**src/rtl/imem_loader.sv**
```systemverilog
// imem_loader: receives a length-prefixed byte stream and writes it, packed
// big-endian into 32-bit words, to the instruction memory. The CPU core is
// held in reset until the whole image has been written.
// Optional feature: define IMEM_LOADER_CHECKSUM_EN to require a trailing
// XOR checksum byte after the image.
module imem_loader #(
    parameter int unsigned IMEM_SIZE = 128
) (
    input  logic        CLK,
    input  logic        RST,
    input  logic        Start,
    input  logic        Byte_Valid,
    input  logic [7:0]  Byte_Data,
    output logic        Byte_Ready,
    output logic [31:0] Load_PC,
    output logic [31:0] W_Ins,
    output logic        WE,
    output logic        CPU_RST,
    output logic        Busy,
    output logic        Done,
    output logic        Err,
    output logic [15:0] Word_Count
);

    localparam int unsigned LEN_W  = 16;
    localparam int unsigned DATA_W = 32;

    localparam logic [2:0] S_IDLE   = 3'd0;
    localparam logic [2:0] S_LEN_HI = 3'd1;
    localparam logic [2:0] S_LEN_LO = 3'd2;
    localparam logic [2:0] S_RECV   = 3'd3;
    localparam logic [2:0] S_WRITE  = 3'd4;
    localparam logic [2:0] S_CHK    = 3'd5;
    localparam logic [2:0] S_DONE   = 3'd6;
    localparam logic [2:0] S_ERR    = 3'd7;

`ifdef IMEM_LOADER_CHECKSUM_EN
    localparam logic [2:0] S_FINAL  = S_CHK;
`else
    localparam logic [2:0] S_FINAL  = S_DONE;
`endif

    logic [2:0]        state;
    logic [2:0]        state_nxt;
    logic [7:0]        len_hi;
    logic [LEN_W-1:0]  len;
    logic [LEN_W-1:0]  len_rx;
    logic [1:0]        byte_cnt;
    logic [DATA_W-1:0] word_sr;
    logic              accept;
    logic              last_word;
    logic              restart;
    logic              ready_nxt;
    logic              busy_nxt;
`ifdef IMEM_LOADER_CHECKSUM_EN
    logic [7:0]        csum;
`endif

    assign accept    = Byte_Valid && Byte_Ready;
    assign len_rx    = {len_hi, Byte_Data};
    assign last_word = (Word_Count + 16'd1) == len;
    assign restart   = Start && ((state == S_IDLE) || (state == S_DONE) || (state == S_ERR));

    // State register
    always_ff @(posedge CLK) begin
        if (RST) state <= S_IDLE;
        else     state <= state_nxt;
    end

    // Next-state and next-cycle status decode
    always_comb begin
        state_nxt = state;
        ready_nxt = 1'b0;
        busy_nxt  = 1'b0;
        case (state)
            S_IDLE:   if (Start) state_nxt = S_LEN_HI;
            S_LEN_HI: if (accept) state_nxt = S_LEN_LO;
            S_LEN_LO: begin
                if (accept) begin
                    if (len_rx > 16'(IMEM_SIZE)) state_nxt = S_ERR;
                    else if (len_rx == '0)       state_nxt = S_FINAL;
                    else                         state_nxt = S_RECV;
                end
            end
            S_RECV:   if (accept && (byte_cnt == 2'd3)) state_nxt = S_WRITE;
            S_WRITE:  state_nxt = last_word ? S_FINAL : S_RECV;
            S_CHK: begin
`ifdef IMEM_LOADER_CHECKSUM_EN
                if (accept) state_nxt = (Byte_Data == csum) ? S_DONE : S_ERR;
`else
                state_nxt = S_IDLE;
`endif
            end
            S_DONE, S_ERR: if (Start) state_nxt = S_LEN_HI;
            default:  state_nxt = S_IDLE;
        endcase
        case (state_nxt)
            S_LEN_HI, S_LEN_LO, S_RECV, S_CHK: begin
                ready_nxt = 1'b1;
                busy_nxt  = 1'b1;
            end
            S_WRITE: busy_nxt = 1'b1;
            default: ;
        endcase
    end

    // Registered outputs and datapath
    always_ff @(posedge CLK) begin
        if (RST) begin
            Byte_Ready <= 1'b0;
            WE         <= 1'b0;
            Load_PC    <= '0;
            W_Ins      <= '0;
            Word_Count <= '0;
            Busy       <= 1'b0;
            Done       <= 1'b0;
            Err        <= 1'b0;
            CPU_RST    <= 1'b1;
            len_hi     <= '0;
            len        <= '0;
            byte_cnt   <= '0;
            word_sr    <= '0;
`ifdef IMEM_LOADER_CHECKSUM_EN
            csum       <= '0;
`endif
        end else begin
            Byte_Ready <= ready_nxt;
            Busy       <= busy_nxt;
            WE         <= (state_nxt == S_WRITE);
            Done       <= (state_nxt == S_DONE);
            Err        <= (state_nxt == S_ERR);
            CPU_RST    <= (state_nxt != S_DONE);

            if (accept && (state == S_LEN_HI)) len_hi <= Byte_Data;
            if (accept && (state == S_LEN_LO)) len    <= len_rx;

            if (accept && (state == S_RECV)) begin
                word_sr  <= {word_sr[23:0], Byte_Data};
                byte_cnt <= byte_cnt + 2'd1;
`ifdef IMEM_LOADER_CHECKSUM_EN
                csum     <= csum ^ Byte_Data;
`endif
                if (byte_cnt == 2'd3) begin
                    Load_PC <= 32'({Word_Count, 2'b00});
                    W_Ins   <= {word_sr[23:0], Byte_Data};
                end
            end

            if (state == S_WRITE) Word_Count <= Word_Count + 16'd1;

            if (restart) begin
                Word_Count <= '0;
                byte_cnt   <= '0;
`ifdef IMEM_LOADER_CHECKSUM_EN
                csum       <= '0;
`endif
            end
        end
    end

endmodule

```
**config.mk**
```make
export PLATFORM = asap7
export DESIGN_NAME = imem_loader
export DESIGN_NICKNAME = d
export VERILOG_FILES = /design/src/rtl/imem_loader.sv
export SDC_FILE = /design/constraint.sdc
export NUM_CORES = 1
export LEC_CHECK = 0
export BUFFER_PORTS_ARGS = -buffer_cell BUFx2_ASAP7_75t_R
export CAP_MARGIN = 25
export CORE_UTILIZATION = 58
export CORNER = TC
export CTS_CLUSTER_SIZE = 25
export DETAILED_ROUTE_END_ITERATION = 16
export GPL_ROUTABILITY_DRIVEN = 1
export PLACE_DENSITY = 0.79
export SLEW_MARGIN = 20
export SYNTH_ARGS = -nofsm -noshare
export SYNTH_HDL_FRONTEND = slang
export SYNTH_SLANG_ARGS = --single-unit
```
**constraint.sdc**
```tcl
# times in ps, capacitances in fF
create_clock -name CLK -period 393 [get_ports CLK]
set_input_delay 58.95 -clock CLK [delete_from_list [all_inputs] [get_ports CLK]]
set_output_delay 58.95 -clock CLK [all_outputs]
set_load 1 [all_outputs]
```
==> impl_metrics.toml, run 1 <==
[sta]
hold_violations = 0
setup_repair_after_global_routing_missed_its_margin = "false"
final.setup_skew_ps = 5.47
max_clock_freq_mhz = 2710
final_min_period_over_clock_period_pct = 93.9
slew_headroom_pct = 56.5
fin_setup_tns_ps = 0
worst-slew-pin-transition_ps = 139
report.final.setup_viol = 0
final_max_slew_viol_count = 0
finalWorstPathRequiredPeriod_ps = 369

[synthesis]
netlist_instances = 645
ys_seq_area_share_pct = 42.8
yosysWarningCount = 1
fraction_of_registers_with_async_set_or_reset_after_synthesis_pct = 0
synth_cell_types = 38
yosysTopAreaCell = "DFFHQNx1"
synth_common_cells = "DFFHQNx1, INVx1, OA211x2"
ys_dominant_reg_cell = "DFFHQNx1"
post_synth_main_area_contributors = "DFFHQNx1, OA211x2, NAND2x1"
synth_most_common_cell = "DFFHQNx1"
yosys_register_bits = 123
mean_instance_size_in_the_synthesized_netlist_um2 = 0.130
syn_area_um2 = 83.7
top_area_cell_type_share_of_the_netlist_area_pct = 42.8

[routing]
num_vias = 5855
detail_route.wirelength_mm = 1.60
drt-vias-per-instance = 7.19
drtAntennaViolNets = 0
route.detailed.drc = 0
detail_route.iter0.violations = 168
wire_per_inst_um = 1.96
length_of_the_first_detailed_routing_pass_in_iterations = 4

[worst_setup_path]
crit_arrival_ps = 438
worst_case_reg_to_reg_path_depth = 7
critical_path_peak_fanout = 10
critPathCaptureType = "flip-flop"
critical_path.startpoint_type = "flip-flop"
worst_ep_required_time_ps = 462
timing.setup.critical_path_class = "flip-flop to flip-flop"

[die]
die_height_um = 14.0
floorplan.die.width_um = 14.0
initial_core_util_pct = 58.8
die-area_um2 = 196
core_area_um2 = 142
pin_count = 98
row_count = 44

[finish]
finalCoreUtilization_pct = 66.8
antenna_cells_inserted = 0
finish.net_count = 726
layout_area_growth_over_synthesis_pct = 13.6
post_route_cells_drive_above_1_share_pct = 41.7

[clock_network]
clkSlewWorstSetupHoldPaths_ps = 14
clock_latency_of_the_later_clocked_register_in_the_worst_skew_pair_ps = 84
number_of_sinks_handled_by_clock_tree_synthesis = 123
ctsLongestPathBuffers = 2
htree_levels = 4
cts_root_buffer = "BUFx4"
ctsHoldBuffers = 1
cts_tree = "built"
numCtsBuffers = 17
postCtsResizedCells = 0
post-cts-setup-buffers = 0

[min_path]
holdCritPathClass = "input pin to flip-flop"
hold_crit_depth = 3

[place]
detailedPlacementHpwl_mm = 1.10
buffers_on_ports = 81
placer_congestion_estimate = 0.583

[power]
static-leakage-power_uw = 0.101
powerDensity_mw_per_mm2 = 8970
power.ir.vdd_worst_uv = 3230

[grt]
global_route_wire_length_before_repair_mm = 2.52
first_global_vias = 5397
grt_max_degree = 59
global_route.overflow_total = 0
globalRouteTotalUtil_pct = 10.1

[job]
drv_cap = 0

[run_status]
run_status = "completed"
flip-flops by register name, summed over array words and instances (netlist names):
signal	cells
Word_Count	16
Done	1
len_hi	8
len	16
word_sr	24
Busy	1
Err	1
byte_cnt	2
CPU_RST	1
W_Ins	32
Load_PC	16
state	3
Byte_Ready	1
WE	1
report_power, final:
group / switching, uW / internal, uW
clock: 147 / 294
sequential: 3.36 / 377
combinational: 18.5 / 12.5
total: 169 / 684
worst max-delay path: stages, from the launching register on:
cell	delay [ps]
DFFHQNx1	62
OR4x2	69
OR3x1	45
OR4x2	48
NAND3x1	20
AND5x2	48
AO22x2	32
AND3x2	29
cell families after synthesis:
| logic type | after synthesis | synth area share [%] |
|---|---|---|
| and+or+nand+nor | 162 | 18.6 |
| AOI/OAI and AO/OA | 166 | 21.8 |
| xor gates and xnor gates | 28 | 5.36 |
| other | 1 | 0.0522 |
| DFF | 123 | 42.8 |
| buffers and inverters | 165 | 11.3 |
layout by cell type, fill, tap and decap left out, types with 2 or more instances in the layout:
cell        n
OA21x2      8
XNOR2x2    27
AOI21x1     2
BUFx10     23
TIELOx1    16
AO21x1     45
OR3x1      20
AND2x2     15
NOR3x1      6
OR4x2       3
DFFHQNx1  123
OR4x1       6
OR5x1       5
OA211x2    99
NAND3x1     2
NAND2x1    56
NOR2x1      7
BUFx2      85
BUFx6f      2
OR2x2      13
BUFx3      13
AND4x1      5
AND5x1      2
BUFx4f      2
INVx1     102
AND3x1     17
OAI21x1     6
metrics by stage:
stage	worst slack [ps]	hold WS, ps	total power [uW]	instance area (um^2)	std cells
2_1_floorplan	32.8	54.3	418	84.4	660
3_3_place_gp	30.5	73.1	422	89.3	782
3_5_place_dp	25.6	75.1	422	89.3	782
4_1_cts	27.0	9.94	854	95.1	814
5_1_grt	19.5	7.93	869	95.1	814
6_report	24.0	11.9	853	95.1	814
layer usage:
layer,part of all wire (%),vias to the layer above,GRT usage (%),routed length (um)
M7,0,-,0,0
M6,0,0,0,0
M5,3.1,0,3.12,50
M4,12,61,4.59,198
M3,45,394,18.4,719
M2,39,3125,23.4,628
M1,-,2275,-,-
path summary, 6_finish.rpt:
check	start	to	slack (ps)
worst max-delay path	Word_Count[3]	Err	24
worst min-delay path	RST	Busy	12
worst max register to register	Word_Count[3]	Err	24
worst min register to register	byte_cnt[1]	byte_cnt[1]	75
final cells by class:
cell class / count / area [um^2]
well taps: 88 / 2.57
clock buffers: 30 / 5.69
flip-flops and latches: 123 / 35.9
repair buffers: 97 / 7.41
fillers: 737 / 47.3
clock inverters: 1 / 0.0729
tie cells: 16 / 0.700
multi-input cells: 356 / 38.3
inverters: 103 / 4.52
No activity file was read; power rests on OpenSTA's default activity.
==> run 2: changes to the inputs <==
--- a/config.mk
+++ b/config.mk
@@ -5,7 +5,7 @@
 export SDC_FILE = /design/constraint.sdc
 export NUM_CORES = 1
 export LEC_CHECK = 0
-export BUFFER_PORTS_ARGS = -buffer_cell BUFx2_ASAP7_75t_R
+export BUFFER_PORTS_ARGS = -buffer_cell BUFx3_ASAP7_75t_R
 export CAP_MARGIN = 25
 export CORE_UTILIZATION = 58
 export CORNER = TC
==> run 2 against run 1 <==
Against the previous run: routed wire length fell by 2.0%; largest power group unchanged; clock skew fell by 0.38 ps; final cell count is 0.12% lower.
==> impl_metrics.toml, run 2 (synthesized netlist as in run 1, its figures left out) <==
[grt]
global_route_wire_length_before_repair_mm = 2.55
global_route.overflow_total = 0
grt_max_degree = 55
first_global_vias = 5384
globalRouteTotalUtil_pct = 10.1

[power]
static-leakage-power_uw = 0.106
p_sw_uw = 166
finalPower_uw = 861
power.ir.vdd_worst_uv = 3540
power_frac_clock_pct = 52.1
powerDensity_mw_per_mm2 = 8930
netSwitchingFraction_pct = 19.2
pwr-share-comb_pct = 3.7
power_report.internal_total_uw = 695
sequentialPowerShare_pct = 44.2

[finish]
post_route_cells_drive_above_1_share_pct = 41.7
finalCoreUtilization_pct = 67.7
antenna_cells_inserted = 0
fin_cells = 813
largest_register_by_flop_count = "W_Ins"
finish.net_count = 726
most_frequent_standard_cell_in_the_layout_excluding_fill_and_tap_cells = "DFFHQNx1"
largest_register_ff_count = 32
layout_area_growth_over_synthesis_pct = 15.2
layout.cells.most_common_list = "DFFHQNx1, INVx1, OA211x2"
reg.largest.list = "W_Ins: 32 flops, word_sr: 24 flops"

[worst_setup_path]
critical_path_peak_fanout = 10
crit_arrival_ps = 432
worst_ep_required_time_ps = 461
timing.setup.critical_path_class = "flip-flop to flip-flop"
max_stage_delay_ps = 64
critPathCaptureType = "flip-flop"
library_cell_contributing_the_largest_single_delay_on_the_critical_path = "OR4x2"
critical_path.startpoint_type = "flip-flop"
cell_breakdown_of_the_critical_path = "OR4x2, BUFx3, NOR3x1, OA222x2, OA211x2, AND5x2, AO22x2, AND3x2"

[clock_network]
post-cts-setup-buffers = 0
clock_latency_of_the_later_clocked_register_in_the_worst_skew_pair_ps = 83
htree_levels = 4
cts_tree = "built"
clkSlewWorstSetupHoldPaths_ps = 14
postCtsResizedCells = 0
ctsLongestPathBuffers = 2
numCtsBuffers = 17
number_of_sinks_handled_by_clock_tree_synthesis = 123
cts_root_buffer = "BUFx4"

[place]
placer_congestion_estimate = 0.573
post-place-ws_ps = 31.7
placedCellCount = 782
buffers_on_ports = 81
detailedPlacementHpwl_mm = 1.10

[sta]
worst-slew-pin-transition_ps = 144
setup_repair_after_global_routing_missed_its_margin = "false"
max_clock_freq_mhz = 2750
finalWorstPathRequiredPeriod_ps = 363
final_min_period_over_clock_period_pct = 92.4
hold_violations = 0
slew_headroom_pct = 55.1
finalWorstSetupSlack_ps = 29.8
fin_setup_tns_ps = 0
report.final.setup_viol = 0
final.setup_skew_ps = 5.09
final_max_slew_viol_count = 0

[die]
floorplan.die.width_um = 14.0
core_area_um2 = 142
die_height_um = 14.0
die-area_um2 = 196
pin_count = 98
initial_core_util_pct = 58.8
row_count = 44

[routing]
length_of_the_first_detailed_routing_pass_in_iterations = 4
num_vias = 5754
detail_route.iter0.violations = 180
detail_route.wirelength_mm = 1.56
drtAntennaViolNets = 0
wire_per_inst_um = 1.92
drt-vias-per-instance = 7.08
route.detailed.drc = 0

[run_status]
run_status = "completed"

[min_path]
holdCritPathClass = "input pin to flip-flop"

[job]
drv_cap = 0
[run 2: cell count changes in the layout (fill, tap and decap cells not counted), sizes merged]
cell and delta:
BUF -1
[run 2: path summary, 6_finish.rpt]
check	startpoint	slack [ps]	cells past startpoint	endpoint
min reg2reg	byte_cnt[1]	75	2	byte_cnt[1]
min	RST	7	3	Busy
max	Word_Count[3]	30	8	Err
max reg2reg	Word_Count[3]	30	8	Err
[run 2: power by group through the flow]
| stage | Sequential [uW] | Clock (uW) | Combinational (uW) |
|---|---|---|---|
| final | 381 | 448 | 32.0 |
| after floorplan | 390 | 0 | 28.0 |
| after CTS | 381 | 451 | 31.7 |
| after detailed placement | 392 | 0 | 31.5 |
| after global routing | 380 | 465 | 33.8 |
| after global placement | 392 | 0 | 31.0 |
[run 2: layer usage]
layer	vias to the layer above	routed length (um)	track usage [%]
M1	2274	-	-
M4	66	185	4.39
M2	3060	626	23.7
M5	0	44	2.97
M3	354	706	18.4
M6	0	0	0
M7	-	0	0
[run 2: critical path, delay by kind of cell, from the launching register on]
family	cells	cell delay (ps)
AND/OR/NAND/NOR	4	151
buffers and inverters	1	37
flip-flops	1	64
AO/OA/AOI/OAI	3	95
[run 2: metrics by stage]
| stage | instance area (um^2) | hold WS [ps] |
|---|---|---|
| after floorplan | 84.4 | 54.3 |
| after global placement | 90.5 | 73.2 |
| after detailed placement | 90.5 | 75.6 |
| after CTS | 96.4 | 4.85 |
| after global routing | 96.4 | 1.79 |
| final | 96.4 | 6.66 |
[run 2: timing repair]
| item | CTS | global route |
|---|---|---|
| endpoints found under the setup margin | 0 | 0 |
| hold buffers | 1 | 0 |
| hold endpoints to repair | 1 | 0 |
[run 2: area by class of cell]
cell class / count / area, um^2
Clock buffer: 29 / 5.80
Multi-Input combinational cell: 356 / 38.3
Timing Repair Buffer: 97 / 8.59
Tie cell: 16 / 0.700
Inverter: 103 / 4.52
Sequential cell: 123 / 35.9
Tap cell: 88 / 2.57
Fill cell: 748 / 46.0
Clock inverter: 1 / 0.0729
==> run 3: changes to the inputs <==
--- a/config.mk
+++ b/config.mk
@@ -7,12 +7,13 @@
 export LEC_CHECK = 0
 export BUFFER_PORTS_ARGS = -buffer_cell BUFx3_ASAP7_75t_R
 export CAP_MARGIN = 25
-export CORE_UTILIZATION = 58
+export CORE_UTILIZATION = 59
 export CORNER = TC
+export CTS_BUF_LIST = BUFx8_ASAP7_75t_R
 export CTS_CLUSTER_SIZE = 25
 export DETAILED_ROUTE_END_ITERATION = 16
 export GPL_ROUTABILITY_DRIVEN = 1
-export PLACE_DENSITY = 0.79
+export PLACE_DENSITY = 0.8
 export SLEW_MARGIN = 20
 export SYNTH_ARGS = -nofsm -noshare
 export SYNTH_HDL_FRONTEND = slang
==> run 3 against run 2 <==
Against the previous run: clock power decreased by 27%; non-clock buffer count decreased by 2; maximum frequency about the same; clock skew increased by 1.1 ps; critical path depth unchanged.
==> impl_metrics.toml, run 3 (synthesized netlist as in run 1, its figures left out) <==
[clock_network]
postCtsResizedCells = 0
post-cts-setup-buffers = 0
number_of_sinks_handled_by_clock_tree_synthesis = 123
ctsLongestPathBuffers = 2
clkSlewWorstSetupHoldPaths_ps = 15
clock_latency_of_the_later_clocked_register_in_the_worst_skew_pair_ps = 64
cts_root_buffer = "BUFx8"
ctsHoldBuffers = 0
cts_tree = "built"
numCtsBuffers = 17
htree_levels = 4

[finish]
layout.cells.most_common_list = "DFFHQNx1, INVx1, OA211x2"
largest_register_by_flop_count = "W_Ins"
post_route_cells_drive_above_1_share_pct = 41.2
largest_register_ff_count = 32
layout_area_growth_over_synthesis_pct = 12.9
most_frequent_standard_cell_in_the_layout_excluding_fill_and_tap_cells = "DFFHQNx1"
fin_cells = 809
reg.largest.list = "W_Ins: 32 flops, word_sr: 24 flops"
antenna_cells_inserted = 0
finish.net_count = 724

[place]
placedCellCount = 779
detailedPlacementHpwl_mm = 1.08
buffers_on_ports = 81
placer_congestion_estimate = 0.561

[worst_setup_path]
critical_path.startpoint_type = "flip-flop"
timing.setup.critical_path_class = "flip-flop to flip-flop"
crit_arrival_ps = 413
worst_ep_required_time_ps = 443
critPathCaptureType = "flip-flop"
critical_path_peak_fanout = 6

[routing]
wire_per_inst_um = 1.93
length_of_the_first_detailed_routing_pass_in_iterations = 4
route.detailed.drc = 0
drtAntennaViolNets = 0
drt-vias-per-instance = 7.10
detail_route.iter0.violations = 184
num_vias = 5743
detail_route.wirelength_mm = 1.56

[sta]
slew_headroom_pct = 54.5
final_min_period_over_clock_period_pct = 92.4
setup_repair_after_global_routing_missed_its_margin = "false"
max_clock_freq_mhz = 2750
hold_violations = 0
fin_setup_tns_ps = 0
worst-slew-pin-transition_ps = 146
report.final.setup_viol = 0
final_max_slew_viol_count = 0
finalWorstPathRequiredPeriod_ps = 363
final.setup_skew_ps = 6.17

[grt]
globalRouteTotalUtil_pct = 9.98
global_route_wire_length_before_repair_mm = 2.49
first_global_vias = 5208
global_route.overflow_total = 0
grt_max_degree = 54

[power]
static-leakage-power_uw = 0.102
power.ir.vdd_worst_uv = 3540
finalPower_uw = 737
powerDensity_mw_per_mm2 = 7790

[die]
core_area_um2 = 138
initial_core_util_pct = 60.7
row_count = 43
die_height_um = 13.9
die-area_um2 = 194
pin_count = 98
floorplan.die.width_um = 13.9

[run_status]
run_status = "completed"

[job]
drv_cap = 0

[min_path]
holdCritPathClass = "input pin to flip-flop"
run 3: where the power goes:
part / switching (uW) / total (uW) / leakage [uW] / internal [uW]
clock network: 138 / 325 / 0.00558 / 186
logic: 18.4 / 31.7 / 0.0700 / 13.3
registers: 3.42 / 380 / 0.0269 / 377
total: 160 / 737 / 0.102 / 577
run 3: path summary, 6_finish.rpt:
| kind | from | to | slack, ps | cells past startpoint |
|---|---|---|---|---|
| min reg2reg | W_Ins[28] | W_Ins[28] | 76 | 2 |
| min | RST | Busy | 10 | 2 |
| max | Word_Count[5] | Err | 30 | 8 |
| max reg2reg | Word_Count[5] | Err | 30 | 8 |
run 3: cell type report:
cell class	count	area [um^2]
fillers	726	43.4
multi-input cells	356	38.3
flip-flops and latches	123	35.9
repair buffers	95	8.37
inverters	103	4.52
clock buffers	21	3.67
well taps	86	2.51
tie cells	16	0.700
clock inverters	9	0.583
run 3: through the flow:
step | util, % | setup slack, ps | hold slack, ps | instance area [um^2]
floorplan | - | 32.8 | 54.3 | 84.4
finish | 68.6 | 29.7 | 10.4 | 94.6
detailed placement | 65.5 | 31.4 | 74.3 | 90.3
CTS | 68.6 | 33.9 | 10.6 | 94.6
global route | 68.6 | 21.6 | 6.31 | 94.6
global placement | 65.5 | 35.4 | 73.2 | 90.3
run 3: per-layer routing:
| metal | routed length [um] | up-vias | part of all wire [%] | track usage [%] |
|---|---|---|---|---|
| M2 | 624 | 3071 | 40 | 23.3 |
| M3 | 719 | 337 | 46 | 18.3 |
| M5 | 54 | 0 | 3.5 | 3.53 |
| M6 | 0 | 0 | 0 | 0 |
| M1 | - | 2270 | - | - |
| M7 | 0 | - | 0 | 0 |
| M4 | 162 | 65 | 10 | 4.04 |
run 3: worst max-delay path, cell delays in order, from the launching register on:
cell and delay, ps:
DFFHQNx1 64, OR4x1 55, BUFx3 32, OA31x2 26, OR4x1 42, NAND3x1 16, AND5x2 48, AO22x2 33
AND3x2 29
